[src/rtl/divider32_seq.sv]
// Multi-cycle restoring shift-subtract divider with a start/busy/done handshake.
// Optional feature macro: SIGNED_DIV_EN adds signed_in and two's-complement division.
module divider32_seq #(
    parameter int WIDTH          = 32,
    parameter int BITS_PER_CYCLE = 1
) (
    input  logic             clk_in,
    input  logic             rst_n_in,
    input  logic             start_in,
    input  logic [WIDTH-1:0] dividend_in,
    input  logic [WIDTH-1:0] divisor_in,
`ifdef SIGNED_DIV_EN
    input  logic             signed_in,
`endif
    output logic             busy_out,
    output logic             done_out,
    output logic [WIDTH-1:0] quotient_out,
    output logic [WIDTH-1:0] remainder_out,
    output logic             div_by_zero_out,
    output logic [1:0]       dbg_state_out
);

    localparam int N  = WIDTH / BITS_PER_CYCLE;
    localparam int CW = $clog2(N + 1);
    localparam logic [CW-1:0] LAST = CW'(N - 1);

    typedef enum logic [1:0] {
        S_IDLE = 2'd0,
        S_CALC = 2'd1,
        S_DONE = 2'd2
    } state_t;

    // Handshake: start_in is accepted on any rising edge where the FSM is in
    // IDLE or DONE; busy_out marks iteration cycles, done_out is a one-cycle
    // pulse in which the registered results first become valid.
    state_t r_state;
    state_t w_next;

    logic [WIDTH:0]   r_part;
    logic [WIDTH-1:0] r_quo;
    logic [WIDTH-1:0] r_div;
    logic [CW-1:0]    r_cnt;
    logic             r_neg_q;
    logic             r_neg_r;
    logic [WIDTH-1:0] r_quot;
    logic [WIDTH-1:0] r_rem;
    logic             r_dbz;

    logic             w_accept;
    logic             w_div_zero;
    logic             w_last;
    logic             w_a_neg;
    logic             w_b_neg;
    logic [WIDTH-1:0] w_mag_a;
    logic [WIDTH-1:0] w_mag_b;
    logic [WIDTH:0]   w_part;
    logic [WIDTH-1:0] w_quo;
    logic [WIDTH-1:0] w_q_fin;
    logic [WIDTH-1:0] w_r_fin;

    assign w_accept   = start_in && ((r_state == S_IDLE) || (r_state == S_DONE));
    assign w_div_zero = (divisor_in == '0);
    assign w_last     = (r_cnt == LAST);

`ifdef SIGNED_DIV_EN
    assign w_a_neg = signed_in & dividend_in[WIDTH-1];
    assign w_b_neg = signed_in & divisor_in[WIDTH-1];
`else
    assign w_a_neg = 1'b0;
    assign w_b_neg = 1'b0;
`endif

    // The most negative value maps onto itself, which is its correct unsigned magnitude.
    assign w_mag_a = w_a_neg ? (~dividend_in + 1'b1) : dividend_in;
    assign w_mag_b = w_b_neg ? (~divisor_in + 1'b1) : divisor_in;

    // State register
    always_ff @(posedge clk_in or negedge rst_n_in) begin
        if (!rst_n_in) begin
            r_state <= S_IDLE;
        end else begin
            r_state <= w_next;
        end
    end

    // Next-state logic
    always_comb begin
        w_next = r_state;
        case (r_state)
            S_IDLE, S_DONE: begin
                if (start_in) begin
                    w_next = w_div_zero ? S_DONE : S_CALC;
                end else begin
                    w_next = S_IDLE;
                end
            end
            S_CALC: begin
                if (w_last) begin
                    w_next = S_DONE;
                end
            end
            default: w_next = S_IDLE;
        endcase
    end

    // Output logic
    always_comb begin
        busy_out      = (r_state == S_CALC);
        done_out      = (r_state == S_DONE);
        dbg_state_out = r_state;
    end

    // BITS_PER_CYCLE restoring steps; r_quo shifts dividend bits out and quotient bits in.
    always_comb begin
        w_part = r_part;
        w_quo  = r_quo;
        for (int i = 0; i < BITS_PER_CYCLE; i++) begin
            w_part = {w_part[WIDTH-1:0], w_quo[WIDTH-1]};
            w_quo  = {w_quo[WIDTH-2:0], 1'b0};
            if (w_part >= {1'b0, r_div}) begin
                w_part   = w_part - {1'b0, r_div};
                w_quo[0] = 1'b1;
            end
        end
    end

    assign w_q_fin = r_neg_q ? (~w_quo + 1'b1) : w_quo;
    assign w_r_fin = r_neg_r ? (~w_part[WIDTH-1:0] + 1'b1) : w_part[WIDTH-1:0];

    always_ff @(posedge clk_in or negedge rst_n_in) begin
        if (!rst_n_in) begin
            r_part  <= '0;
            r_quo   <= '0;
            r_div   <= '0;
            r_cnt   <= '0;
            r_neg_q <= 1'b0;
            r_neg_r <= 1'b0;
            r_quot  <= '0;
            r_rem   <= '0;
            r_dbz   <= 1'b0;
        end else if (w_accept) begin
            r_part  <= '0;
            r_quo   <= w_mag_a;
            r_div   <= w_mag_b;
            r_cnt   <= '0;
            r_neg_q <= w_a_neg ^ w_b_neg;
            r_neg_r <= w_a_neg;
            if (w_div_zero) begin
                r_quot <= '1;
                r_rem  <= dividend_in;
                r_dbz  <= 1'b1;
            end else begin
                r_dbz  <= 1'b0;
            end
        end else if (r_state == S_CALC) begin
            r_part <= w_part;
            r_quo  <= w_quo;
            r_cnt  <= r_cnt + 1'b1;
            if (w_last) begin
                r_quot <= w_q_fin;
                r_rem  <= w_r_fin;
            end
        end
    end

    assign quotient_out    = r_quot;
    assign remainder_out   = r_rem;
    assign div_by_zero_out = r_dbz;

endmodule
[config.mk]
export PLATFORM = asap7
export DESIGN_NAME = divider32_seq
export DESIGN_NICKNAME = d
export VERILOG_FILES = /design/src/rtl/divider32_seq.sv
export SDC_FILE = /design/constraint.sdc
export NUM_CORES = 1
export LEC_CHECK = 0
export ABC_AREA = 1
export BUFFER_PORTS_ARGS = -buffer_cell BUFx4_ASAP7_75t_R
export CORE_MARGIN = 1.2
export CORE_UTILIZATION = 60
export CORNER = WC
export DETAILED_ROUTE_END_ITERATION = 8
export HOLD_SLACK_MARGIN = 3.0
export PLACE_DENSITY = 0.94
export REMOVE_ABC_BUFFERS = 1
export SLEW_MARGIN = 40
export SYNTH_ARGS = -nofsm -noshare
export SYNTH_HDL_FRONTEND = slang
export SYNTH_SLANG_ARGS = --single-unit
[constraint.sdc]
# times in ps, capacitances in fF
create_clock -name clk_in -period 1428 [get_ports clk_in]
set_clock_uncertainty 10 [all_clocks]
set_input_delay 214.2 -clock clk_in [delete_from_list [all_inputs] [get_ports clk_in]]
set_output_delay 214.2 -clock clk_in [all_outputs]
set_load 0.5 [all_outputs]
# Yosys cells after proc, flatten, opt, wreduce, memory -nomap -nowiden
# Cells that the tools add are included.
# word_totals
register_bits	169
inputBits	67
output_inout_bits	69
elab_cells	45
# classes
n_addsub	2
order_cmp	1
n_eq_ne	5
n_mux	21
reduce_logical	8
# ops
cell	n
32-bit 2-to-1 mux	13
33-bit by 32-bit greater-or-equal comparator with 1-bit output	1
32-bit logical NOT	1
32-bit subtractor	1
6-bit 2-to-1 mux	2
6-bit by 1-bit adder with 6-bit output, second input constant	1
6-bit by 5-bit == test with 1-bit output, second input constant	1
2-bit 2-to-1 mux	3
2-bit by 1-bit != test with 1-bit output, second input constant	2
2-bit case mux with 2 select lines	1
2-bit nonzero test	2
3-bit AND reduction	1
2-bit by 1-bit == test with 1-bit output, second input constant	1
2-bit == test, second input constant	1
2-bit logical NOT	1
1-bit 2-to-1 mux	2
2-bit OR reduction	1
1-bit logical AND	1
1-bit logical OR	1

# Longest topological paths before layout
# Gate-level depths: netlist of the first run.
# depth
ltp_word	5
ltp_mapped	15
depth_no_buf	14

# Least setup slack after synthesis of the first run
# OpenSTA, ideal clock, no wires.
# synth_timing
path_kind	input to register
from	input divisor_in[17]
to	register r_quot[2] (netlist: quotient_out[2])
setup_ps	41.0
arrival_time_ps	580.3
t_required_ps	1377.0
setup_slack_ps	796.7
stages	8
n_path_buf	2
path_cell_list	OR4x1 -> OR4x1 -> NOR2x1 -> NAND2x1 -> AND2x2 -> BUFx2 -> BUFx2 -> AOI22x1
# synth_between
elab_chain_cells	3
# synth_lines
element	line	text
from (decl)	11	input logic [WIDTH-1:0] divisor_in,
32-bit logical NOT	62	assign w_div_zero = (divisor_in == '0);
2-bit by 1-bit != test with 1-bit output (no source line)	n/a	
3-bit AND reduction (no source line)	n/a	
to (signal assigned)	160	r_quot <= w_q_fin;
to (decl)	45	logic [WIDTH-1:0] r_quot;
# No other way between the ends.
# A chain may end at the register's enable or synchronous reset.

# Final worst setup path of the first run
# layout_timing
from	register r_part[20]
to	register r_part[0]
# layout_between
elab_chain_cells	4
# layout_lines
element	line	text
from (decl)	39	logic [WIDTH:0] r_part;
from (signal assigned)	156	r_part <= w_part;
33-bit by 32-bit greater-or-equal comparator with 1-bit output	120	if (w_part >= {1'b0, r_div}) begin
32-bit 2-to-1 mux	120	
32-bit 2-to-1 mux	155	end else if (r_state == S_CALC) begin
32-bit 2-to-1 mux	141	end else if (w_accept) begin
# No other way between the ends. The select of a mux whose other input is x is not followed.

==> impl_metrics.tcl, run 1 <==
set metrics [dict create \
    num_vias 12900 \
    period_share_pct 54.6 \
    rrSetupSlack_ps 648 \
    postSynthCellCount 1289 \
    area_growth_pct 19.1 \
    reg2reg_from "r_part[20]$_DFFE_PN0P_" \
    mostFrequentLayoutCells "217 x INVx1, 169 x DFFASRHQNx1, 169 x TIEHIx1, 159 x NOR2x1, 137 x BUFx4" \
    cts_resized 0 \
    drtAntennaViolNets 0 \
    fmaxAchievable_mhz 1280 \
    die_area_um2 365 \
    cts_num_sinks 169 \
    ys_seq_area_share_pct 38.3 \
    status "complete, no violations" \
    path_clk_slew_ps 34 \
    htreeDepth 4 \
    cp_max_fo 7 \
    drt_iter0_drc 431 \
    hold_path.class "reg -> reg" \
    hold_depth 1 \
    clock_latency_ps 133 \
    first_global_vias 11600 \
    overflow 0 \
    cts_hold_buf 0 \
    drt-total-wl_um 4140 \
    wl_m2_um 1250 \
    final_net_count 1657 \
    max_stage_delay_ps 121 \
    min_to "quotient_out[3]$_DFFE_PN0P_" \
    slowest_stage "DFFASRHQNx1" \
    syn_area_per_cell_um2 0.130 \
    wl_m4_um 597 \
    grt_max_degree 91 \
    wire_per_inst_um 2.40 \
    rsz0062_at_grt "no" \
    ys_warn_count 1 \
    cts_made_buffers 17 \
    grt_pass1_wl_um 6220 \
    wl_m3_um 2150 \
    ys_top_cells_by_area "DFFASRHQNx1 38%, AOI21x1 9.1%, NOR2x1 8.3%" \
    maxSlewHeadroom_pct 41.7 \
    crit_type "reg -> reg" \
    die_y_um 19.1 \
    hold_viol_final 0 \
    reg2reg_depth 18 \
    end_kind "register" \
    synth_top_flop_cell "DFFASRHQNx1" \
    gp_congestion 0.591 \
    cts-root-buf "BUFx4" \
    pre_cts_ws_ps 587 \
    first_pass_iters 4 \
    async_flop_share_pct 100 \
    synthDistinctLibCells 33 \
    slew_viol_final 0 \
    portBuffers 135 \
    yosysTopAreaCellShare_pct 38.3 \
    tritoncts "built" \
    layout-drive-gt1-share_pct 24.3 \
    path_cells "INVx2 -> NAND2x1 -> NAND2x2 -> NOR2x1 -> NAND2x1 -> NOR2x1 -> AND2x4 -> INVx1 -> OAI21x1 -> AOI21x1 -> NAND2x2 -> BUFx6f -> BUFx6f -> BUFx6f -> BUFx2 -> NOR2x2 -> NOR2x1 -> AOI21x1" \
    cts_setup_buffers 0 \
    fin_tns_setup_ps 0 \
    antenna_cells 0 \
    coreArea_um2 274 \
    worstSetupStartpointType "register" \
    drc 0 \
    layout_commonest_cell "INVx1" \
    tightest_slew_ps 187 \
    worst_ep_required_time_ps 1510 \
    ys_ff_latch 169 \
    viasPerCell 7.46 \
    final_util_pct 72.8 \
    setup_viol 0 \
    arrival_ps 862 \
    dp_hpwl_um 2970 \
    num_io_pins 136 \
    cap_violations 0 \
    nFillCells 1089 \
    worstReg2RegEnd "r_part[0]$_DFFE_PN0P_" \
    initial_core_util_pct 61.1 \
    die_w_um 19.1 \
    grt_use_total_pct 13.3 \
    final.setup.worst_slack_ps 648 \
    netlist_area_um2 167 \
    finalCriticalPeriod_ps 780 \
    yosysTopAreaCell "DFFASRHQNx1" \
    hold_start "r_quo[2]$_DFFE_PN0P_" \
    rows 61 \
    cts_max_path_buffers 2 \
]
[cell type report]
cell class / instances / area [um^2] / share of cell area [%]
clock buffer: 17 / 3.37 / 1.69
clock inverter: 15 / 3.38 / 1.70
inverter: 228 / 10.2 / 5.09
multi-input combinational: 835 / 88.7 / 44.5
sequential: 169 / 64.1 / 32.1
tap: 122 / 3.56 / 1.78
tie: 169 / 7.39 / 3.70
timing repair buffer: 169 / 18.9 / 9.46
[how the worst max path moves through the flow]
stage          cells past startpoint                            to  slack (ps)                    startpoint
2_1_floorplan                      7  quotient_out[15]$_DFFE_PN0P_          96  dbg_state_out[0]$_DFFE_PN0P_
3_3_place_gp                       8  quotient_out[25]$_DFFE_PN0P_         556                divisor_in[25]
3_5_place_dp                      11         r_part[2]$_DFFE_PN0P_         587                      start_in
4_1_cts                           18         r_part[0]$_DFFE_PN0P_         660        r_part[20]$_DFFE_PN0P_
5_1_grt                           18         r_part[0]$_DFFE_PN0P_         626        r_part[20]$_DFFE_PN0P_
6_report                          18         r_part[0]$_DFFE_PN0P_         648        r_part[20]$_DFFE_PN0P_
[routing by layer]
metal  track usage [%]  vias up  share of wire (%)
M4                3.12      129                 14
M3                27.8     1292                 52
M6                   0        0                  0
M1                   -     4561                  -
M7                   0        -                  0
M5                3.38        0                3.4
M2                30.6     6874                 30
[synthesized netlist by cell type, types with 8 or more instances]
cell type    instances
AND2x2              64
AND3x1              89
AO21x1              54
AO221x1             31
AOI21x1            131
AOI22x1             14
BUFx2               51
DFFASRHQNx1        169
INVx1              220
INVx2                8
NAND2x1             72
NOR2x1             159
NOR2x2              23
OA21x2              18
OAI21x1             67
OR3x1               19
OR4x1               10
XNOR2x2             17
XOR2x2              36
[registers in the layout, summed over array words and instances, names as in the netlist]
register,count
r_cnt,6
r_part,32
div_by_zero_out,1
dbg_state_out,2
r_quo,32
quotient_out,32
r_div,32
remainder_out,32
[cell families after synthesis]
group                      count (synthesis)  synth area share [%]
buffers and inverters                    284                  8.73
adders and majority gates                  5                 0.435
AOI/OAI and AO/OA                        318                  21.9
other                                      1                0.0261
DFF                                      169                  38.3
and+or+nand+nor                          459                  25.6
xor gates and xnor gates                  53                  5.08
[worst max-delay path, delay by kind of cell, from the launching register on]
family	cells	cell delay, ps
and+or+nand+nor	9	299
buffers and inverters	6	224
AOI/OAI and AO/OA	3	82
DFF	1	121
[stage by stage]
stage	std cells	hold slack (ps)	cell area, um^2
after floorplan	1401	70.4	170
after detailed placement	1680	73.1	190
after CTS	1712	69.2	197
final	1724	65.8	200
after global routing	1724	68.6	200
after global placement	1672	72.5	189
Power of run 1 is left out: the tool's default activity adds up to more than one toggle a clock period on the data nets, which glitch-free logic cannot reach.
==> run 2, diff against run 1 <==
Settings changed: ABC_AREA 1 to 0.
Clock period 1428 ps to 720 ps, I/O delays scaled along.
==> run 2 against run 1 <==
  * Core utilization is 0.080 points lower
  * Worst setup slack got worse by 650 ps
  * Synthesized area fell by 4.1%
  * Non-clock buffer count up 41
  * Design area is 3.7% lower
  * Flip-flop and latch count unchanged
  * Via count increased by 1.1%
  * Synthesized cell count is 11% lower
  * First-iteration DRC count is 29% higher
  * Global-route usage is 0.78 points higher
  * Maximum frequency increased by 8.7%
  * Clock-buffer cell count increased by 1
==> impl_metrics.tcl, run 2 <==
set metrics [dict create \
    status "complete, no violations" \
    worstSetupStartpointType "register" \
    drc 0 \
    worst_ep_required_time_ps 806 \
    cap_violations 0 \
    maxSlewHeadroom_pct 39.9 \
    yosysMostFrequentCell "DFFASRHQNx1" \
    dp_hpwl_um 3050 \
    tritoncts "built" \
    p_leak_nw 1910 \
    ys_ff_latch 169 \
    portBuffers 135 \
    viasPerCell 8.11 \
    async_flop_share_pct 100 \
    p_total_mw 1.97 \
    ir_drop_mv 5.70 \
    cts_made_buffers 17 \
    path_clk_slew_ps 26 \
    syn_area_per_cell_um2 0.141 \
    die_w_um 18.8 \
    finalCriticalPeriod_ps 718 \
    num_io_pins 136 \
    ys_seq_area_share_pct 39.9 \
    hold_path.class "in -> async" \
    slew_viol_final 0 \
    synth_commonest_cells "169 x DFFASRHQNx1, 163 x INVx1, 114 x AO21x1" \
    final_net_count 1539 \
    first_pass_iters 4 \
    drtAntennaViolNets 0 \
    dpl_cell_area_um2 185 \
    coreArea_um2 264 \
    period_share_pct 99.7 \
    hold_viol_final 0 \
    arrival_ps 804 \
    cts-root-buf "BUFx4" \
    gp_congestion 0.654 \
    rows 60 \
    reg2reg_depth 11 \
    htreeDepth 4 \
    hold_slack_ps 7.03 \
    setup_viol 0 \
    crit_type "reg -> reg" \
    initial_core_util_pct 60.8 \
    mostFrequentLayoutCells "169 x DFFASRHQNx1, 169 x TIEHIx1, 163 x INVx1, 135 x BUFx4, 113 x AO21x1" \
    overflow 0 \
    cts_max_path_buffers 2 \
    cts_num_sinks 169 \
    ys_top_cells_by_area "DFFASRHQNx1 40%, AO21x1 6.2%, XNOR2x2 5.2%" \
    pre_cts_ws_ps 19.4 \
    grt_pass1_wl_um 6260 \
    cts_resized 0 \
    fmaxAchievable_mhz 1390 \
    die_y_um 18.8 \
    final.setup.worst_slack_ps 2.34 \
    clock_latency_ps 130 \
    grt_use_total_pct 14.1 \
    synth_top_flop_cell "DFFASRHQNx1" \
    num_vias 13000 \
    yosysTopAreaCell "DFFASRHQNx1" \
    fin_tns_setup_ps 0 \
    drt-total-wl_um 4190 \
    wire_per_inst_um 2.61 \
    drt_iter0_drc 558 \
    end_kind "register" \
    first_global_vias 11600 \
    synthDistinctLibCells 48 \
    layout-drive-gt1-share_pct 34.3 \
    tightest_slew_ps 192 \
    place_inst 1562 \
    netlist_area_um2 161 \
    grt_max_degree 81 \
    yosysTopAreaCellShare_pct 39.9 \
    postSynthCellCount 1143 \
    area_growth_pct 19.7 \
    die_area_um2 352 \
    final_util_pct 72.8 \
    ys_warn_count 1 \
    final_cell_count_no_fill 1603 \
    antenna_cells 0 \
    power.density_mw_per_mm2 10200 \
    cp_max_fo 14 \
    design_area_um2 192 \
]
run 2: final cells by class:
cell class | count | area [um^2]
Tie cell | 169 | 7.39
Inverter | 166 | 7.30
Tap cell | 120 | 3.50
Clock buffer | 18 | 3.44
Fill cell | 1154 | 72.0
Multi-Input combinational cell | 738 | 83.6
Clock inverter | 13 | 2.20
Timing Repair Buffer | 210 | 20.7
Sequential cell | 169 | 64.1
run 2: worst max-delay path, cell delays in order, from the launching register on:
cell and delay (ps):
DFFASRHQNx1 127, XNOR2x1 58, AND2x2 42, OR5x1 82, NAND2x1 37, OR3x1 35
OA31x2 44, BUFx2 46, AND3x2 95, AND3x1 52, AO21x1 27, AO21x1 25
run 2: final timing paths:
check                                            from  slack [ps]                            to
worst max-delay path             r_div[6]$_DFFE_PN0P_           2        r_part[28]$_DFFE_PN0P_
worst min-delay path                         rst_n_in           7  quotient_out[20]$_DFFE_PN0P_
worst max register to register   r_div[6]$_DFFE_PN0P_           2        r_part[28]$_DFFE_PN0P_
worst min register to register  r_quo[26]$_DFFE_PN0P_          68  quotient_out[27]$_DFFE_PN0P_
max in group asynchronous                    rst_n_in         462          r_div[6]$_DFFE_PN0P_
min in group clk_in                    divisor_in[15]           9         r_div[15]$_DFFE_PN0P_
run 2: report_power, final:
group | total [mW] | switching (mW) | internal (mW)
sequential | 0.467 | 0.0951 | 0.372
combinational | 1.32 | 0.632 | 0.688
clock | 0.182 | 0.0944 | 0.0872
run 2: cells by family (layout without fill, tap and decap cells):
kind of cell | count (synthesis) | count (layout) | synth area share (%)
flops | 169 | 169 | 39.9
fa+ha+maj | 16 | 16 | 1.35
compound gates | 377 | 377 | 27.8
other cells | 1 | 169 | 0.0272
xor+xnor | 72 | 72 | 7.28
simple gates | 273 | 273 | 15.6
buf+inv | 235 | 407 | 8.02
run 2: layer usage:
metal  GRT usage [%]  vias to the layer above  part of all wire, %  routed length, um
M1                 -                     4456                    -                  -
M2              29.5                     6999                   27               1150
M3              31.4                     1368                   53               2230
M4              4.22                      164                   15                643
M5              3.17                        7                  3.6                151
M6                 0                        3                0.095                  4
M7                 0                        -                 0.12                  5
run 2: what timing repair did:
item / in CTS / in global routing
endpoints found under the setup margin: 0 / 9
hold buffers: 1 / 1
setup buffers: 0 / 3
endpoints found under the hold margin: 70 / 1
No activity file was read; power rests on OpenSTA's default activity.
==> run 3, diff against run 2 <==
Settings changed: CTS_CLUSTER_SIZE set to 8, MAX_ROUTING_LAYER set to M5.
==> run 3 against run 2 <==
  * Core utilization shrank 0.055 points
  * Largest cell class unchanged
  * Combinational power about the same
  * Design area is essentially flat
  * Wire length shrank 2.8%
  * Clock power about the same
  * Global-route usage up 3.9 points
==> impl_metrics.tcl, run 3 (synthesis results as in run 2) <==
set metrics [dict create \
    status "complete, no violations" \
    path_cells "INVx1 -> AND2x2 -> FAx1 -> MAJx2 -> AO221x1 -> AND4x1 -> OR3x1 -> AO31x2 -> AO221x1 -> XNOR2x2 -> AO211x2 -> AO31x2" \
    drt-total-wl_um 4070 \
    wire_per_inst_um 2.54 \
    htreeDepth 4 \
    antenna_cells 0 \
    end_kind "register" \
    grt_pass1_wl_um 6160 \
    first_global_vias 11600 \
    portBuffers 135 \
    rows 60 \
    mostFrequentLayoutCells "169 x DFFASRHQNx1, 169 x TIEHIx1, 163 x INVx1, 135 x BUFx4, 113 x AO21x1" \
    drc 0 \
    pre_cts_ws_ps 25.7 \
    drt_iter0_drc 338 \
    worst_ep_required_time_ps 806 \
    crit_type "reg -> reg" \
    rsz0062_at_grt "no" \
    viasPerCell 7.95 \
    slowest_stage "DFFASRHQNx1" \
    first_pass_iters 4 \
    final_net_count 1537 \
    setup_viol 0 \
    path_delay_family "compound AO/OA/AOI/OAI gates" \
    period_share_pct 98.7 \
    maxSlewHeadroom_pct 44.4 \
    final.setup.worst_slack_ps 9.30 \
    hold_viol_final 0 \
    coreArea_um2 264 \
    cts_num_sinks 169 \
    overflow 0 \
    num_io_pins 136 \
    cp_num_buf_inv 1 \
    cp_max_fo 5 \
    path_clk_slew_ps 29 \
    die_area_um2 352 \
    final_util_pct 72.7 \
    grt_use_total_pct 18.0 \
    cts_made_buffers 17 \
    num_vias 12700 \
    initial_core_util_pct 60.8 \
    arrival_ps 797 \
    cts-root-buf "BUFx4" \
    tightest_slew_ps 178 \
    hold_path.class "in -> async" \
    nFillCells 1120 \
    dp_hpwl_um 3010 \
    die_y_um 18.8 \
    clock_latency_ps 129 \
    cts_max_path_buffers 2 \
    multi_input_area_um2 83.6 \
    cap_violations 0 \
    fmaxAchievable_mhz 1410 \
    cts_resized 0 \
    max_stage_delay_ps 115 \
    grt_max_degree 81 \
    drtAntennaViolNets 0 \
    area_growth_pct 19.6 \
    regArea_um2 64.1 \
    slew_viol_final 0 \
    worstSetupStartpointType "register" \
    ir_drop_mv 6.22 \
    layout-drive-gt1-share_pct 34.2 \
    finalCriticalPeriod_ps 711 \
    gp_congestion 0.729 \
    die_w_um 18.8 \
    power.density_mw_per_mm2 10200 \
    tritoncts "built" \
    p_leak_nw 1890 \
]
-- run 3: per-stage QoR --
stage               std cells  hold slack [ps]  instance area, um^2  total power, mW  TNS, ps
detailed placement       1560             74.0                  185             1.74        0
floorplan                1242             69.3                  162             1.49   -16160
CTS                      1592             10.1                  191             1.93        0
finish                   1601             10.4                  192             1.97        0
global route             1601             5.34                  192             2.01        0
global placement         1560             72.7                  185             1.72        0
-- run 3: repair_timing --
action,4_1_cts,5_1_grt
hold buffers,1,0
endpoints found under the setup margin,0,5
setup buffers,0,3
hold endpoints to repair,71,0
-- run 3: power by group --
group	switching, mW	total (mW)	internal (mW)	leakage (nW)
Clock	0.0933	0.183	0.0895	95.2
Sequential	0.0940	0.466	0.372	427
Combinational	0.626	1.32	0.688	1370
-- run 3: final cells by class --
class | instances | area share (%)
Clock buffer | 18 | 1.84
Tap cell | 120 | 1.82
Multi-Input combinational cell | 738 | 43.5
Tie cell | 169 | 3.85
Inverter | 166 | 3.80
Timing Repair Buffer | 208 | 10.5
Clock inverter | 13 | 1.24
Sequential cell | 169 | 33.4
-- run 3: worst reg2reg max path, stage delays in order, from the launching register on --
cell and delay, ps:
DFFASRHQNx1 115, INVx1 35, AND2x2 41, FAx1 37, MAJx2 57, AO221x1 62
AND4x1 34, OR3x1 63, AO31x2 41, AO221x1 59, XNOR2x2 53, AO211x2 42
AO31x2 31
-- run 3: layer usage --
layer	GRT usage, %	routed length [um]	vias up
M1	-	-	4452
M2	30.3	1190	6915
M3	30.0	2140	1231
M4	3.42	593	134
M5	3.44	148	0
M6	-	0	0
M7	-	0	-
-- run 3: final timing paths --
check | startpoint | end | slack (ps) | depth (start not counted)
setup / recovery | r_div[0]$_DFFE_PN0P_ | r_part[30]$_DFFE_PN0P_ | 9 | 12
hold / removal | rst_n_in | quotient_out[29]$_DFFE_PN0P_ | 10 | 2
setup reg to reg | r_div[0]$_DFFE_PN0P_ | r_part[30]$_DFFE_PN0P_ | 9 | 12
hold reg to reg | r_quo[13]$_DFFE_PN0P_ | quotient_out[14]$_DFFE_PN0P_ | 67 | 1
max in group asynchronous | rst_n_in | r_cnt[5]$_DFFE_PN0P_ | 491 | 3
min in group clk_in | divisor_in[23] | r_div[23]$_DFFE_PN0P_ | 11 | 2
